<file path="src/rtl/dense_res_writer.sv">
// Packs adder-tree results PACK-wide into BRAM words and writes them out,
// zero-padding the final partial word and pulsing done at the end of a pass.
module dense_res_writer #(
  parameter int DATA_W  = 16,
  parameter int PACK    = 4,
  parameter int NUM_RES = 250,
  parameter int ADDR_W  = 7
) (
  input  logic                   clk,
  input  logic                   rst,
  input  logic                   start,
  input  logic                   halt,
  input  logic                   data_v,
  input  logic [DATA_W-1:0]      in_res_w,
  output logic                   wr_en,
  output logic [ADDR_W-1:0]      wr_addr,
  output logic [DATA_W*PACK-1:0] wr_data,
  output logic                   busy,
  output logic                   done,
  output logic                   err
);

  localparam int LW = (PACK > 1) ? $clog2(PACK) : 1;
  localparam int CW = $clog2(NUM_RES + 1);
  localparam int WW = DATA_W * PACK;

  typedef enum logic [1:0] {
    IDLE,
    RUN,
    FLUSH,
    DONE
  } state_t;

  state_t state, state_n;

  logic [LW-1:0]     lane_idx;
  logic [CW-1:0]     res_cnt;
  logic [ADDR_W-1:0] waddr;
  logic [WW-1:0]     lanes;
  logic [WW-1:0]     pend_word;
  logic [WW-1:0]     word_c;
  logic              pending;

  logic full;
  logic last_res;
  logic last_lane;
  logic accept;
  logic issue;
  logic flush_go;
  logic go;

  assign full      = res_cnt == CW'(NUM_RES);
  assign last_res  = res_cnt == CW'(NUM_RES - 1);
  assign last_lane = lane_idx == LW'(PACK - 1);
  assign accept    = (state == RUN) && data_v && !halt && !full;
  assign issue     = pending && !halt;
  assign flush_go  = (state == FLUSH) && (lane_idx != '0) && !halt;
  assign go        = (state == IDLE) && start;

  assign busy = (state == RUN) || (state == FLUSH);
  assign done = state == DONE;

  always_comb begin
    word_c = lanes;
    word_c[lane_idx*DATA_W +: DATA_W] = in_res_w;
  end

  always_ff @(posedge clk) begin
    if (rst) state <= IDLE;
    else     state <= state_n;
  end

  always_comb begin
    state_n = state;
    unique case (state)
      IDLE: if (start) state_n = RUN;
      RUN: begin
        if (accept && last_res && !last_lane)
          state_n = FLUSH;
        else if (full && !pending)
          state_n = DONE;
      end
      FLUSH: begin
        if ((lane_idx == '0) && !pending)
          state_n = DONE;
      end
      DONE: state_n = IDLE;
      default: state_n = IDLE;
    endcase
  end

  always_ff @(posedge clk) begin
    if (rst) begin
      lane_idx  <= '0;
      res_cnt   <= '0;
      waddr     <= '0;
      lanes     <= '0;
      pend_word <= '0;
      pending   <= 1'b0;
      wr_en     <= 1'b0;
      wr_addr   <= '0;
      wr_data   <= '0;
      err       <= 1'b0;
    end else begin
      wr_en <= issue;
      if (issue) begin
        wr_data <= pend_word;
        wr_addr <= waddr;
        waddr   <= waddr + ADDR_W'(1);
        pending <= 1'b0;
      end
      // lanes are kept zeroed past the fill point so a flush pads for free
      if (accept) begin
        res_cnt <= res_cnt + CW'(1);
        if (last_lane) begin
          pend_word <= word_c;
          pending   <= 1'b1;
          lanes     <= '0;
          lane_idx  <= '0;
        end else begin
          lanes    <= word_c;
          lane_idx <= lane_idx + LW'(1);
        end
      end
      if (flush_go) begin
        pend_word <= lanes;
        pending   <= 1'b1;
        lanes     <= '0;
        lane_idx  <= '0;
      end
      if (data_v && (state != RUN))
        err <= 1'b1;
      if (go) begin
        lane_idx <= '0;
        res_cnt  <= '0;
        waddr    <= '0;
        lanes    <= '0;
        err      <= 1'b0;
      end
    end
  end

endmodule

</file>
<file path="config.mk">
export PLATFORM = ihp-sg13g2
export DESIGN_NAME = dense_res_writer
export DESIGN_NICKNAME = d
export VERILOG_FILES = /design/src/rtl/dense_res_writer.sv
export SDC_FILE = /design/constraint.sdc
export NUM_CORES = 1
export LEC_CHECK = 0
export BUFFER_PORTS_ARGS = -buffer_cell sg13g2_buf_2
export CAP_MARGIN = 20
export CELL_PAD_IN_SITES_DETAIL_PLACEMENT = 0
export CELL_PAD_IN_SITES_GLOBAL_PLACEMENT = 2
export CORE_MARGIN = 17
export CORE_UTILIZATION = 41
export DETAILED_ROUTE_END_ITERATION = 8
export PLACE_DENSITY_LB_ADDON = 0.1
export SETUP_SLACK_MARGIN = 0.05
export SLEW_MARGIN = 40
export SYNTH_ARGS = -nofsm -noshare
export SYNTH_HDL_FRONTEND = slang
export SYNTH_SLANG_ARGS = --single-unit
</file>
<file path="constraint.sdc">
create_clock -name clk -period 1.7 [get_ports clk]
set_input_delay 0.085 -clock clk [delete_from_list [all_inputs] [get_ports clk]]
set_output_delay 0.085 -clock clk [all_outputs]
set_load 0.05 [all_outputs]
</file>
Word-level counts from Yosys, hierarchy flattened
Index checks and enable logic that the tools add are counted.
{"block": "word_totals", "word_cells": 68, "out_inout_bits": 75, "regBits": 221}
{"block": "classes", "n_shift": 2, "add_sub_neg": 4, "n_eq_ne": 10, "n_reduce_logical": 26, "mux": 15}
{"op": "64-bit two-way mux", "count": 4}
{"op": "64-bit bitwise mux", "count": 1}
{"op": "16-bit by 34-bit variable shift with 64-bit output (first input constant)", "count": 1}
{"op": "16-bit by 34-bit indexed part select with 64-bit output", "count": 1}
{"op": "6-bit negation with 34-bit output", "count": 1}
{"op": "8-bit == test (second input constant)", "count": 2}
{"op": "1-bit logical AND", "count": 12}
{"op": "2-bit two-way mux", "count": 5}
{"op": "8-bit by 1-bit adder with 8-bit output (second input constant)", "count": 1}
{"op": "2-bit case mux with 4 select lines", "count": 1}
{"op": "7-bit by 1-bit adder with 7-bit output (second input constant)", "count": 1}
{"op": "2-bit == test (second input constant)", "count": 3}
{"op": "2-bit nonzero test", "count": 3}
{"op": "1-bit logical NOT", "count": 4}
{"op": "2-bit logical NOT", "count": 2}
{"op": "1-bit two-way mux", "count": 4}
{"op": "2-bit by 1-bit inequality test with 1-bit output (second input constant)", "count": 2}
{"op": "3-bit by 1-bit inequality test with 1-bit output (second input constant)", "count": 1}
{"op": "3-bit AND reduction", "count": 1}
{"op": "3-bit OR reduction", "count": 1}
{"op": "2-bit by 1-bit adder with 2-bit output (second input constant)", "count": 1}
{"op": "2-bit by 1-bit == test with 1-bit output (second input constant)", "count": 1}
{"op": "2-bit inequality test (second input constant)", "count": 1}
{"op": "2-bit AND reduction", "count": 1}
{"op": "other kinds (2)", "count": 2}

Longest topological paths before layout
Gate-level depths: netlist of run 1.
{"block": "depth", "word_depth": 8, "ltp_mapped": 10, "depth_no_buf": 5}

Worst setup path after synthesis of run 1
OpenSTA, ideal clock, no wires.
{"block": "synth_path", "path_kind": "reg2reg", "from": "register res_cnt[0]", "to": "register lanes[10]", "synth_period_minus_slack_ns": 1.258, "arrival_ns": 1.129, "n_path_buf": 5, "stages_incl_launch_ff": 11, "path_slack_ns": 0.442, "cell_sequence": "dfrbpq_1 -> buf_16 -> nand2b_2 -> or3_1 -> buf_8 -> buf_16 -> a221oi_1 -> buf_4 -> buf_16 -> nand2_2 -> o21ai_1"}
{"block": "synth_between", "elab_chain_cells": 3}
{"element": "from (decl)", "line": "37", "source": "logic [CW-1:0] res_cnt;"}
{"element": "from (signal assigned)", "line": "114", "source": "res_cnt <= res_cnt + CW'(1);"}
{"element": "8-bit == test", "line": "52", "source": "assign full = res_cnt == CW'(NUM_RES);"}
{"element": "1-bit logical NOT", "line": "55", "source": "assign accept = (state == RUN) && data_v && !halt && !full;"}
{"element": "1-bit logical AND", "line": "55"}
{"element": "to (signal assigned)", "line": "121", "source": "lanes <= word_c;"}
{"element": "to (decl)", "line": "39", "source": "logic [WW-1:0] lanes;"}
No other way between the ends.
A chain may end at the register's enable or synchronous reset.

Final worst setup path of run 1
{"block": "layout_path", "from": "register state[1]", "to": "register pend_word[44]"}
{"block": "layout_between", "elab_chain_cells": 6}
{"element": "from (decl)", "line": "34", "source": "state_t state, state_n;"}
{"element": "from (signal assigned)", "line": "70", "source": "else state <= state_n;"}
{"element": "2-bit by 1-bit == test with 1-bit output", "line": "55"}
{"element": "1-bit logical AND (3 in series)", "line": "55"}
{"element": "2-bit nonzero test (no source line)"}
{"element": "2-bit AND reduction (no source line)"}
{"element": "to (signal assigned)", "line": "116", "source": "pend_word <= word_c;"}
{"element": "to (signal assigned)", "line": "126", "source": "pend_word <= lanes;"}
{"element": "to (decl)", "line": "40", "source": "logic [WW-1:0] pend_word;"}
Parallel ways exist; a longest one is shown, timed or not.

==> flow_summary.html, run 1 <==
<table>
<tr><th>Metric</th><th>Value</th></tr>
<tr><th colspan="2">Timing</th></tr>
<tr><td>Number of endpoints with negative hold slack in the final report</td><td>0</td></tr>
<tr><td>Number of pins exceeding their max-slew limit in the final report</td><td>0</td></tr>
<tr><td>Minimum clock period</td><td>1.48 ns</td></tr>
<tr><td>Accumulated negative setup slack</td><td>0 ns</td></tr>
<tr><td>RSZ-0062 raised after global routing</td><td>false</td></tr>
<tr><td>Actual transition at the worst max-transition pin</td><td>just over 0.4 ns</td></tr>
<tr><td>Slew headroom</td><td>83.6%</td></tr>
<tr><td>Final worst setup slack</td><td>0.222 ns</td></tr>
<tr><td>Number of max-fanout violations in the final report</td><td>0</td></tr>
<tr><td>Setup violators final</td><td>0</td></tr>
<tr><td>Final Skew</td><td>about 0.012 ns</td></tr>
<tr><td>Upper clock frequency limit</td><td>around 680 MHz</td></tr>
<tr><td>Portion of the clock cycle consumed by the worst path in the final layout</td><td>between 80 and 90%</td></tr>
<tr><th colspan="2">Synthesis</th></tr>
<tr><td>Most area-hungry cell type in the Yosys netlist</td><td>sg13g2_dfrbpq_1</td></tr>
<tr><td>Count of state elements after synthesis</td><td>~220</td></tr>
<tr><td>Most used DFF post-synth</td><td>sg13g2_dfrbpq_1</td></tr>
<tr><td>Post-synthesis cell area</td><td>approximately 0.019 mm^2</td></tr>
<tr><td>Top cells by area in the synthesized netlist</td><td>sg13g2_dfrbpq_1, sg13g2_nand2_1, sg13g2_mux2_1</td></tr>
<tr><td>Sequential area share after synthesis</td><td>between 50% and 60%</td></tr>
<tr><td>Synth warn</td><td>1</td></tr>
<tr><td>Mean Syn Cell Area</td><td>17.6 um^2</td></tr>
<tr><td>Synthesized netlist cell count</td><td>around 1100</td></tr>
<tr><td>Cell variety after synth</td><td>34</td></tr>
<tr><td>Area share of the leading cell type in the synthesized netlist</td><td>about 56%</td></tr>
<tr><th colspan="2">Worst setup path</th></tr>
<tr><td>Terminus of the critical flop-to-flop path</td><td>pend_word[44]$_SDFFE_PP0P_</td></tr>
<tr><td>Delay of the slowest critical-path stage</td><td>~0.22 ns</td></tr>
<tr><td>Kind of start point of the critical path</td><td>flip-flop</td></tr>
<tr><td>Cells along the critical path</td><td>nand2b_1, o21ai_1, buf_2, buf_2, mux2_1, nor2_1, nor3_1</td></tr>
<tr><td>R2R Setup Slk</td><td>approximately 0.22 ns</td></tr>
<tr><td>Largest fanout on the critical path</td><td>8</td></tr>
<tr><td>CP endpoint kind</td><td>flip-flop</td></tr>
<tr><td>Arrival time of the worst setup path</td><td>around 1.7 ns</td></tr>
<tr><td>Crit path max-delay family</td><td>simple AND/OR/NAND/NOR gates</td></tr>
<tr><td>CP Class</td><td>reg -&gt; reg</td></tr>
<tr><td>Critical path's slowest cell</td><td>sg13g2_dfrbpq_1</td></tr>
<tr><td>CP most frequent cell</td><td>sg13g2_buf_2</td></tr>
<tr><td>Worst path buffer plus inverter count</td><td>2</td></tr>
<tr><td>Req. time, crit path</td><td>~1.9 ns</td></tr>
<tr><td>Number of cells on the worst reg-to-reg path</td><td>7</td></tr>
<tr><td>Worst reg2reg startpoint</td><td>state[1]$_SDFFE_PP0P_</td></tr>
<tr><th colspan="2">CTS</th></tr>
<tr><td>Buffer count from post-CTS setup fixing</td><td>0</td></tr>
<tr><td>TritonCTS Buffers</td><td>33</td></tr>
<tr><td>Maximum level of the CTS H-tree</td><td>2</td></tr>
<tr><td># hold bufs at CTS</td><td>1</td></tr>
<tr><td>CTS root buf</td><td>sg13g2_buf_8</td></tr>
<tr><td>Buffer depth of the longest clock path</td><td>3</td></tr>
<tr><td>Number of resized instances in the post-cts repair step</td><td>0</td></tr>
<tr><td>Clock latency on the worst-skew pair</td><td>approximately 0.31 ns</td></tr>
<tr><td>Count of clock tree sinks</td><td>around 220</td></tr>
<tr><td>CTS clock-pin slew for the worst setup and hold paths</td><td>0.03 ns</td></tr>
<tr><td>Clock tree from TritonCTS</td><td>done</td></tr>
<tr><th colspan="2">Global routing</th></tr>
<tr><td>Wire length of the first global-routing pass</td><td>between 50 and 60 mm</td></tr>
<tr><td>Initial antenna violation count</td><td>0</td></tr>
<tr><td>Pin count of the biggest net entering global routing</td><td>9</td></tr>
<tr><td>Number of global-route vias before repair</td><td>8390</td></tr>
<tr><td>GRT Residual Overflow</td><td>0</td></tr>
<tr><td>Total track usage</td><td>under 10%</td></tr>
<tr><th colspan="2">Drt</th></tr>
<tr><td>Via count of the routed design</td><td>~7800</td></tr>
<tr><td>1st-pass router iterations</td><td>4</td></tr>
<tr><td>Number of routed nets with antenna violations</td><td>0</td></tr>
<tr><td>Post-DR vias/cell</td><td>between 5 and 6</td></tr>
<tr><td>Routed wire length</td><td>35.7 mm</td></tr>
<tr><td>Remaining DRCs</td><td>0</td></tr>
<tr><td>Iteration-0 DRC count of the detailed router</td><td>297</td></tr>
<tr><td>WL per Instance</td><td>around 24 um</td></tr>
<tr><th colspan="2">Floorplan</th></tr>
<tr><td>Height of the die</td><td>251 um</td></tr>
<tr><td>Number of tap cells added at floorplan</td><td>0</td></tr>
<tr><td>Die boundary width</td><td>~250 um</td></tr>
<tr><td>Placeable Area</td><td>approximately 0.046 mm^2</td></tr>
<tr><td>Overall die area</td><td>approximately 0.063 mm^2</td></tr>
<tr><td>I/O pin cnt</td><td>96</td></tr>
<tr><td>Number of rows created at floorplan</td><td>56</td></tr>
<tr><td>Effective utilization at floorplan</td><td>around 42%</td></tr>
<tr><th colspan="2">Place</th></tr>
<tr><td>Pre-CTS setup slack</td><td>about 0.21 ns</td></tr>
<tr><td>Placed Cells incl. Taps</td><td>between 1000 and 1500</td></tr>
<tr><td>Detailed Place HPWL</td><td>between 20 and 30 mm</td></tr>
<tr><td>PortBufs</td><td>95</td></tr>
<tr><td>Instance area at placement</td><td>around 0.021 mm^2</td></tr>
<tr><td>Routability-driven placement congestion ratio</td><td>0.473</td></tr>
<tr><th colspan="2">Worst hold path</th></tr>
<tr><td>Worst min-delay path startpoint</td><td>in_res_w[15]</td></tr>
<tr><td>Hold Path Class</td><td>in -&gt; reg</td></tr>
<tr><td>Number of stages on the worst hold path</td><td>3</td></tr>
<tr><td>Endpoint with the worst hold slack</td><td>lanes[47]$_SDFFE_PP0P_</td></tr>
<tr><th colspan="2">Final layout</th></tr>
<tr><td>Post-route standard cell area excluding fillers</td><td>approximately 0.023 mm^2</td></tr>
<tr><td>Layout overhead on the synthesized area</td><td>18.7%</td></tr>
<tr><td>Layout cell share with drive strength beyond 1</td><td>roughly 11%</td></tr>
<tr><td>Number of antenna repair diodes</td><td>0</td></tr>
<tr><td>Number of cells in the finished layout apart from fillers</td><td>1469</td></tr>
<tr><td>Nets</td><td>around 1500</td></tr>
<tr><th colspan="2">Flow run</th></tr>
<tr><td>Number of maximum-capacitance constraint violations</td><td>0</td></tr>
<tr><th colspan="2">Power</th></tr>
<tr><td>Maximum resistive drop on vdd</td><td>approximately 16 mV</td></tr>
<tr><td>Power per cell area</td><td>500 mW/mm^2</td></tr>
<tr><td>Leakage component of the power</td><td>approximately 1.5 uW</td></tr>
<tr><th colspan="2">Status</th></tr>
<tr><td>Status</td><td>finished clean</td></tr>
</table>
cell type report:
| type | count | area (um^2) |
|---|---|---|
| inverter | 17 | 92.5 |
| clock buffer | 34 | 1410 |
| fill | 2737 | 22900 |
| multi-input combinational | 748 | 7090 |
| sequential | 221 | 10800 |
| tie | 221 | 1600 |
| timing repair buffer | 228 | 1890 |
worst min-delay path, cell delays in order:
cell,delay (ns)
sg13g2_buf_2,0.11
sg13g2_nand3b_1,0.06
sg13g2_a21oi_1,0.05
state kept, by name, indices dropped and copies added, names as in the netlist:
name,flops
wr_addr,7
pend_word,64
pending,1
state,2
wr_data,64
res_cnt,8
lanes,64
lane_idx,2
wr_en,1
err,1
waddr,7
per-layer routing:
layer / part of all wire [%] / wire length (um) / vias to the layer above / global-route usage (%)
Metal5: 0 / 0 / - / 0
Metal4: 1.6 / 575 / 0 / 0
Metal3: 46 / 16400 / 51 / 12.6
Metal2: 53 / 18800 / 3384 / 17.8
Metal1: - / - / 4319 / -
how the worst max path moves through the flow:
stage / cells past startpoint / startpoint / slack [ns] / end
2_1_floorplan: 10 / res_cnt[0]$_SDFFE_PP0P_ / 0.44 / lanes[10]$_SDFFE_PP0P_
3_3_place_gp: 6 / state[1]$_SDFFE_PP0P_ / 0.18 / lanes[39]$_SDFFE_PP0P_
3_5_place_dp: 7 / state[0]$_SDFFE_PP0P_ / 0.21 / pend_word[44]$_SDFFE_PP0P_
4_1_cts: 7 / state[0]$_SDFFE_PP0P_ / 0.20 / pend_word[44]$_SDFFE_PP0P_
5_1_grt: 6 / state[1]$_SDFFE_PP0P_ / 0.1 / lanes[23]$_SDFFE_PP0P_
6_report: 7 / state[1]$_SDFFE_PP0P_ / 0.22 / pend_word[44]$_SDFFE_PP0P_
metrics by stage:
step | util [%] | hold WS, ns | power, uW
finish | 50.0 | 0.0395 | 11500
global route | 50.0 | 0.0237 | 11700
CTS | 50.0 | 0.0205 | 11500
detailed placement | 46.9 | 0.265 | 7410
global placement | 46.9 | 0.263 | 7410
floorplan | - | 0.205 | 7340
kinds of logic (layout without fill, tap and decap cells):
family / Yosys count / after routing / synth area share [%]
compound gates: 150 / 150 / 7.34
xor+xnor: 17 / 17 / 1.28
buf+inv: 127 / 279 / 7.17
flops: 221 / 221 / 56.1
mux: 64 / 64 / 6.01
other cells: 1 / 221 / 0.0376
simple gates: 517 / 517 / 22.1
synthesized netlist by cell type (6+ instances only):
library cell     number
sg13g2_nand3_1        6
sg13g2_xor2_1        10
sg13g2_buf_1         61
sg13g2_buf_2         20
sg13g2_buf_4          9
sg13g2_nand3b_1      33
sg13g2_nor3_1        84
sg13g2_nand2_1      186
sg13g2_dfrbpq_1     221
sg13g2_nor2_1       151
sg13g2_xnor2_1        7
sg13g2_nand2_2       10
sg13g2_o21ai_1       22
sg13g2_buf_8         17
sg13g2_a21oi_1      106
sg13g2_inv_1         17
sg13g2_mux2_1        64
sg13g2_and2_1        19
sg13g2_a22oi_1       16
cells in the final DEF, fill, tap and decap left out, types with 6 or more instances in the layout:
master,instances
sg13g2_a21oi_1,106
sg13g2_o21ai_1,22
sg13g2_nand2_2,10
sg13g2_nand2_1,186
sg13g2_buf_2,108
sg13g2_tiehi,221
sg13g2_and2_1,19
sg13g2_mux2_1,64
sg13g2_nand3_1,6
sg13g2_buf_16,28
sg13g2_xnor2_1,7
sg13g2_nor2_1,151
sg13g2_buf_8,7
sg13g2_nor3_1,84
sg13g2_a22oi_1,16
sg13g2_nand3b_1,33
sg13g2_buf_1,116
sg13g2_inv_1,17
sg13g2_xor2_1,10
sg13g2_dfrbpq_1,221
where the power goes:
group,switching (uW),total (uW),internal [uW]
sequential,6.57,7060,7060
combinational,214,285,71.3
clock,1480,4120,2640
total,1700,11500,9760
No activity file was read; power rests on OpenSTA's default activity.
==> run 2: changes to the inputs <==
Settings changed: CORE_UTILIZATION 41 to 42, CTS_BUF_LIST from default to sg13g2_buf_4, CTS_CLUSTER_DIAMETER from default to 40.
==> run 2 against run 1 <==
  * Non-clock buffer count increased by 16
  * Utilization increased by 0.87 points
  * Final area increased by 0.62%
  * Global-route usage increased by 0.34 points
==> flow_summary.html, run 2 (synthesis results as in run 1) <==
<table>
<tr><th>Metric</th><th>Value</th></tr>
<tr><th colspan="2">Timing</th></tr>
<tr><td>Portion of the clock cycle consumed by the worst path in the final layout</td><td>about nine tenths</td></tr>
<tr><td>Number of pins exceeding their max-slew limit in the final report</td><td>0</td></tr>
<tr><td>RSZ-0062 raised after global routing</td><td>false</td></tr>
<tr><td>Minimum clock period</td><td>~1.5 ns</td></tr>
<tr><td>Setup violators final</td><td>0</td></tr>
<tr><td>Number of max-fanout violations in the final report</td><td>0</td></tr>
<tr><td>Actual transition at the worst max-transition pin</td><td>between 0.3 and 0.4 ns</td></tr>
<tr><td>Number of endpoints with negative hold slack in the final report</td><td>0</td></tr>
<tr><td>Slew headroom</td><td>between 80 and 90%</td></tr>
<tr><td>Upper clock frequency limit</td><td>about 650 MHz</td></tr>
<tr><td>Final worst setup slack</td><td>approximately 0.17 ns</td></tr>
<tr><td>Final Skew</td><td>~0.02 ns</td></tr>
<tr><td>Accumulated negative setup slack</td><td>0 ns</td></tr>
<tr><th colspan="2">CTS</th></tr>
<tr><td>Clock tree from TritonCTS</td><td>done</td></tr>
<tr><td>Buffer count from post-CTS setup fixing</td><td>0</td></tr>
<tr><td>Buffer depth of the longest clock path</td><td>3</td></tr>
<tr><td>CTS clock-pin slew for the worst setup and hold paths</td><td>0.05 ns</td></tr>
<tr><td>TritonCTS Buffers</td><td>approximately 60</td></tr>
<tr><td>CTS root buf</td><td>sg13g2_buf_4</td></tr>
<tr><td>Count of clock tree sinks</td><td>221</td></tr>
<tr><td>Maximum level of the CTS H-tree</td><td>3</td></tr>
<tr><td>Clock latency on the worst-skew pair</td><td>around 0.40 ns</td></tr>
<tr><th colspan="2">Drt</th></tr>
<tr><td>Via count of the routed design</td><td>between 7000 and 8000</td></tr>
<tr><td>1st-pass router iterations</td><td>4</td></tr>
<tr><td>Post-DR vias/cell</td><td>5.12</td></tr>
<tr><td>Routed wire length</td><td>36.3 mm</td></tr>
<tr><td>Iteration-0 DRC count of the detailed router</td><td>between 200 and 300</td></tr>
<tr><td>Number of routed nets with antenna violations</td><td>0</td></tr>
<tr><td>WL per Instance</td><td>23.3 um</td></tr>
<tr><td>Remaining DRCs</td><td>0</td></tr>
<tr><th colspan="2">Power</th></tr>
<tr><td>Pwr Total</td><td>between 10000 and 15000 uW</td></tr>
<tr><td>Relative contribution of combinational cells to total power</td><td>under 10%</td></tr>
<tr><td>Power spent charging and discharging nets</td><td>around 1700 uW</td></tr>
<tr><td>Switching part of the total</td><td>16.5%</td></tr>
<tr><td>Part of the total power dissipated in sequential elements</td><td>around 70%</td></tr>
<tr><td>Leakage component of the power</td><td>roughly 1.5 uW</td></tr>
<tr><td>Cell-internal power</td><td>approximately 8600 uW</td></tr>
<tr><td>Power per cell area</td><td>449 mW/mm^2</td></tr>
<tr><td>Clk pwr share</td><td>between 20% and 30%</td></tr>
<tr><td>Maximum resistive drop on vdd</td><td>about 7.6 mV</td></tr>
<tr><th colspan="2">Worst setup path</th></tr>
<tr><td>Kind of start point of the critical path</td><td>flip-flop</td></tr>
<tr><td>Delay of the slowest critical-path stage</td><td>between 0.2 and 0.3 ns</td></tr>
<tr><td>Req. time, crit path</td><td>1.96 ns</td></tr>
<tr><td>Arrival time of the worst setup path</td><td>1.79 ns</td></tr>
<tr><td>CP most frequent cell</td><td>sg13g2_buf_1</td></tr>
<tr><td>CP Class</td><td>reg -&gt; reg</td></tr>
<tr><td>Largest fanout on the critical path</td><td>8</td></tr>
<tr><td>Crit path max-delay family</td><td>simple AND/OR/NAND/NOR gates</td></tr>
<tr><td>Critical path's slowest cell</td><td>sg13g2_buf_1</td></tr>
<tr><td>Cells along the critical path</td><td>nand4_1, or3_1, buf_1, a221oi_1, buf_1, nand2_2, o21ai_1</td></tr>
<tr><td>CP endpoint kind</td><td>flip-flop</td></tr>
<tr><td>Worst path buffer plus inverter count</td><td>2</td></tr>
<tr><th colspan="2">Global routing</th></tr>
<tr><td>Number of global-route vias before repair</td><td>roughly 8600</td></tr>
<tr><td>Pin count of the biggest net entering global routing</td><td>9</td></tr>
<tr><td>Total track usage</td><td>7.82%</td></tr>
<tr><td>GRT Residual Overflow</td><td>0</td></tr>
<tr><td>Initial antenna violation count</td><td>0</td></tr>
<tr><td>Wire length of the first global-routing pass</td><td>57.1 mm</td></tr>
<tr><th colspan="2">Floorplan</th></tr>
<tr><td>Number of tap cells added at floorplan</td><td>0</td></tr>
<tr><td>Overall die area</td><td>approximately 0.062 mm^2</td></tr>
<tr><td>I/O pin cnt</td><td>96</td></tr>
<tr><td>Die boundary width</td><td>around 250 um</td></tr>
<tr><td>Number of rows created at floorplan</td><td>between 50 and 60</td></tr>
<tr><td>Placeable Area</td><td>0.0453 mm^2</td></tr>
<tr><td>Effective utilization at floorplan</td><td>between 40% and 50%</td></tr>
<tr><td>Height of the die</td><td>approximately 250 um</td></tr>
<tr><th colspan="2">Final layout</th></tr>
<tr><td>Register area</td><td>roughly 0.011 mm^2</td></tr>
<tr><td>Post-route standard cell area excluding fillers</td><td>approximately 0.023 mm^2</td></tr>
<tr><td>Most frequent cells in the layout</td><td>sg13g2_dfrbpq_1, sg13g2_tiehi, sg13g2_nand2_1</td></tr>
<tr><td>Filler Cell Count</td><td>approximately 2700</td></tr>
<tr><td>Core utilization of the finished layout</td><td>between 50% and 60%</td></tr>
<tr><td>Number of antenna repair diodes</td><td>0</td></tr>
<tr><td>Multi-input gate area</td><td>slightly above 0.007 mm^2</td></tr>
<tr><td>Layout cell share with drive strength beyond 1</td><td>around 14%</td></tr>
<tr><td>Biggest regs</td><td>lanes: 64 flops, pend_word: 64 flops, wr_data: 64 flops</td></tr>
<tr><td>Nets</td><td>around 1500</td></tr>
<tr><td>Layout overhead on the synthesized area</td><td>19.4%</td></tr>
<tr><th colspan="2">Place</th></tr>
<tr><td>Routability-driven placement congestion ratio</td><td>0.470</td></tr>
<tr><td>Detailed Place HPWL</td><td>around 27 mm</td></tr>
<tr><td>Pre-CTS setup slack</td><td>0.212 ns</td></tr>
<tr><td>PortBufs</td><td>95</td></tr>
<tr><td>Instance area at placement</td><td>0.0215 mm^2</td></tr>
<tr><th colspan="2">Flow run</th></tr>
<tr><td>Number of maximum-capacitance constraint violations</td><td>0</td></tr>
<tr><th colspan="2">Worst hold path</th></tr>
<tr><td>Hold Path Class</td><td>in -&gt; reg</td></tr>
<tr><th colspan="2">Status</th></tr>
<tr><td>Status</td><td>finished clean</td></tr>
</table>
run 2: cell count changes in the layout (fill, tap and decap cells not counted), sizes merged:
cell / delta
inv: +38
buf: +29
dlygate4sd3: +18
run 2: repair_timing:
action	4_1_cts	5_1_grt
endpoints found under the setup margin	0	1
hold buffers	19	0
endpoints found under the hold margin	35	0
resized for setup	0	1
run 2: layout make-up:
class / count / area share, %
tie: 221 / 6.96
multi-input combinational: 748 / 30.8
sequential: 221 / 47.0
timing repair buffer: 244 / 9.60
clock inverter: 38 / 1.24
inverter: 17 / 0.401
clock buffer: 65 / 4.09
run 2: worst paths after layout:
path	start	endpoint	slack, ns	cells after the start
worst max-delay path	res_cnt[5]$_SDFFE_PP0P_	lanes[8]$_SDFFE_PP0P_	0.17	7
worst min-delay path	rst	wr_data[15]$_SDFFE_PP0P_	0.10	3
worst max register to register	res_cnt[5]$_SDFFE_PP0P_	lanes[8]$_SDFFE_PP0P_	0.17	7
worst min register to register	lanes[61]$_SDFFE_PP0P_	lanes[61]$_SDFFE_PP0P_	0.27	1
run 2: routing by layer:
metal	global-route usage (%)	wire (um)
Metal2	18.6	19100
Metal3	13.2	16800
Metal4	0	306
Metal5	0	0
run 2: power groups by stage:
stage / clock network, uW / logic, uW / registers, uW
detailed placement: 0 / 280 / 7120
floorplan: 0 / 214 / 7120
CTS: 3050 / 309 / 7030
global route: 3310 / 351 / 7020
finish: 3000 / 312 / 7030
global placement: 0 / 282 / 7120
run 2: tightest hold or removal path, stage by stage:
cell            delay [ns]
sg13g2_buf_2          0.16
sg13g2_buf_1          0.17
sg13g2_a21oi_1        0.05
run 2: metrics by stage:
step / hold WS, ns / std cells
floorplan: 0.205 / 1317
global placement: 0.264 / 1431
detailed placement: 0.265 / 1432
CTS: 0.111 / 1554
global route: 0.109 / 1554
finish: 0.105 / 1554
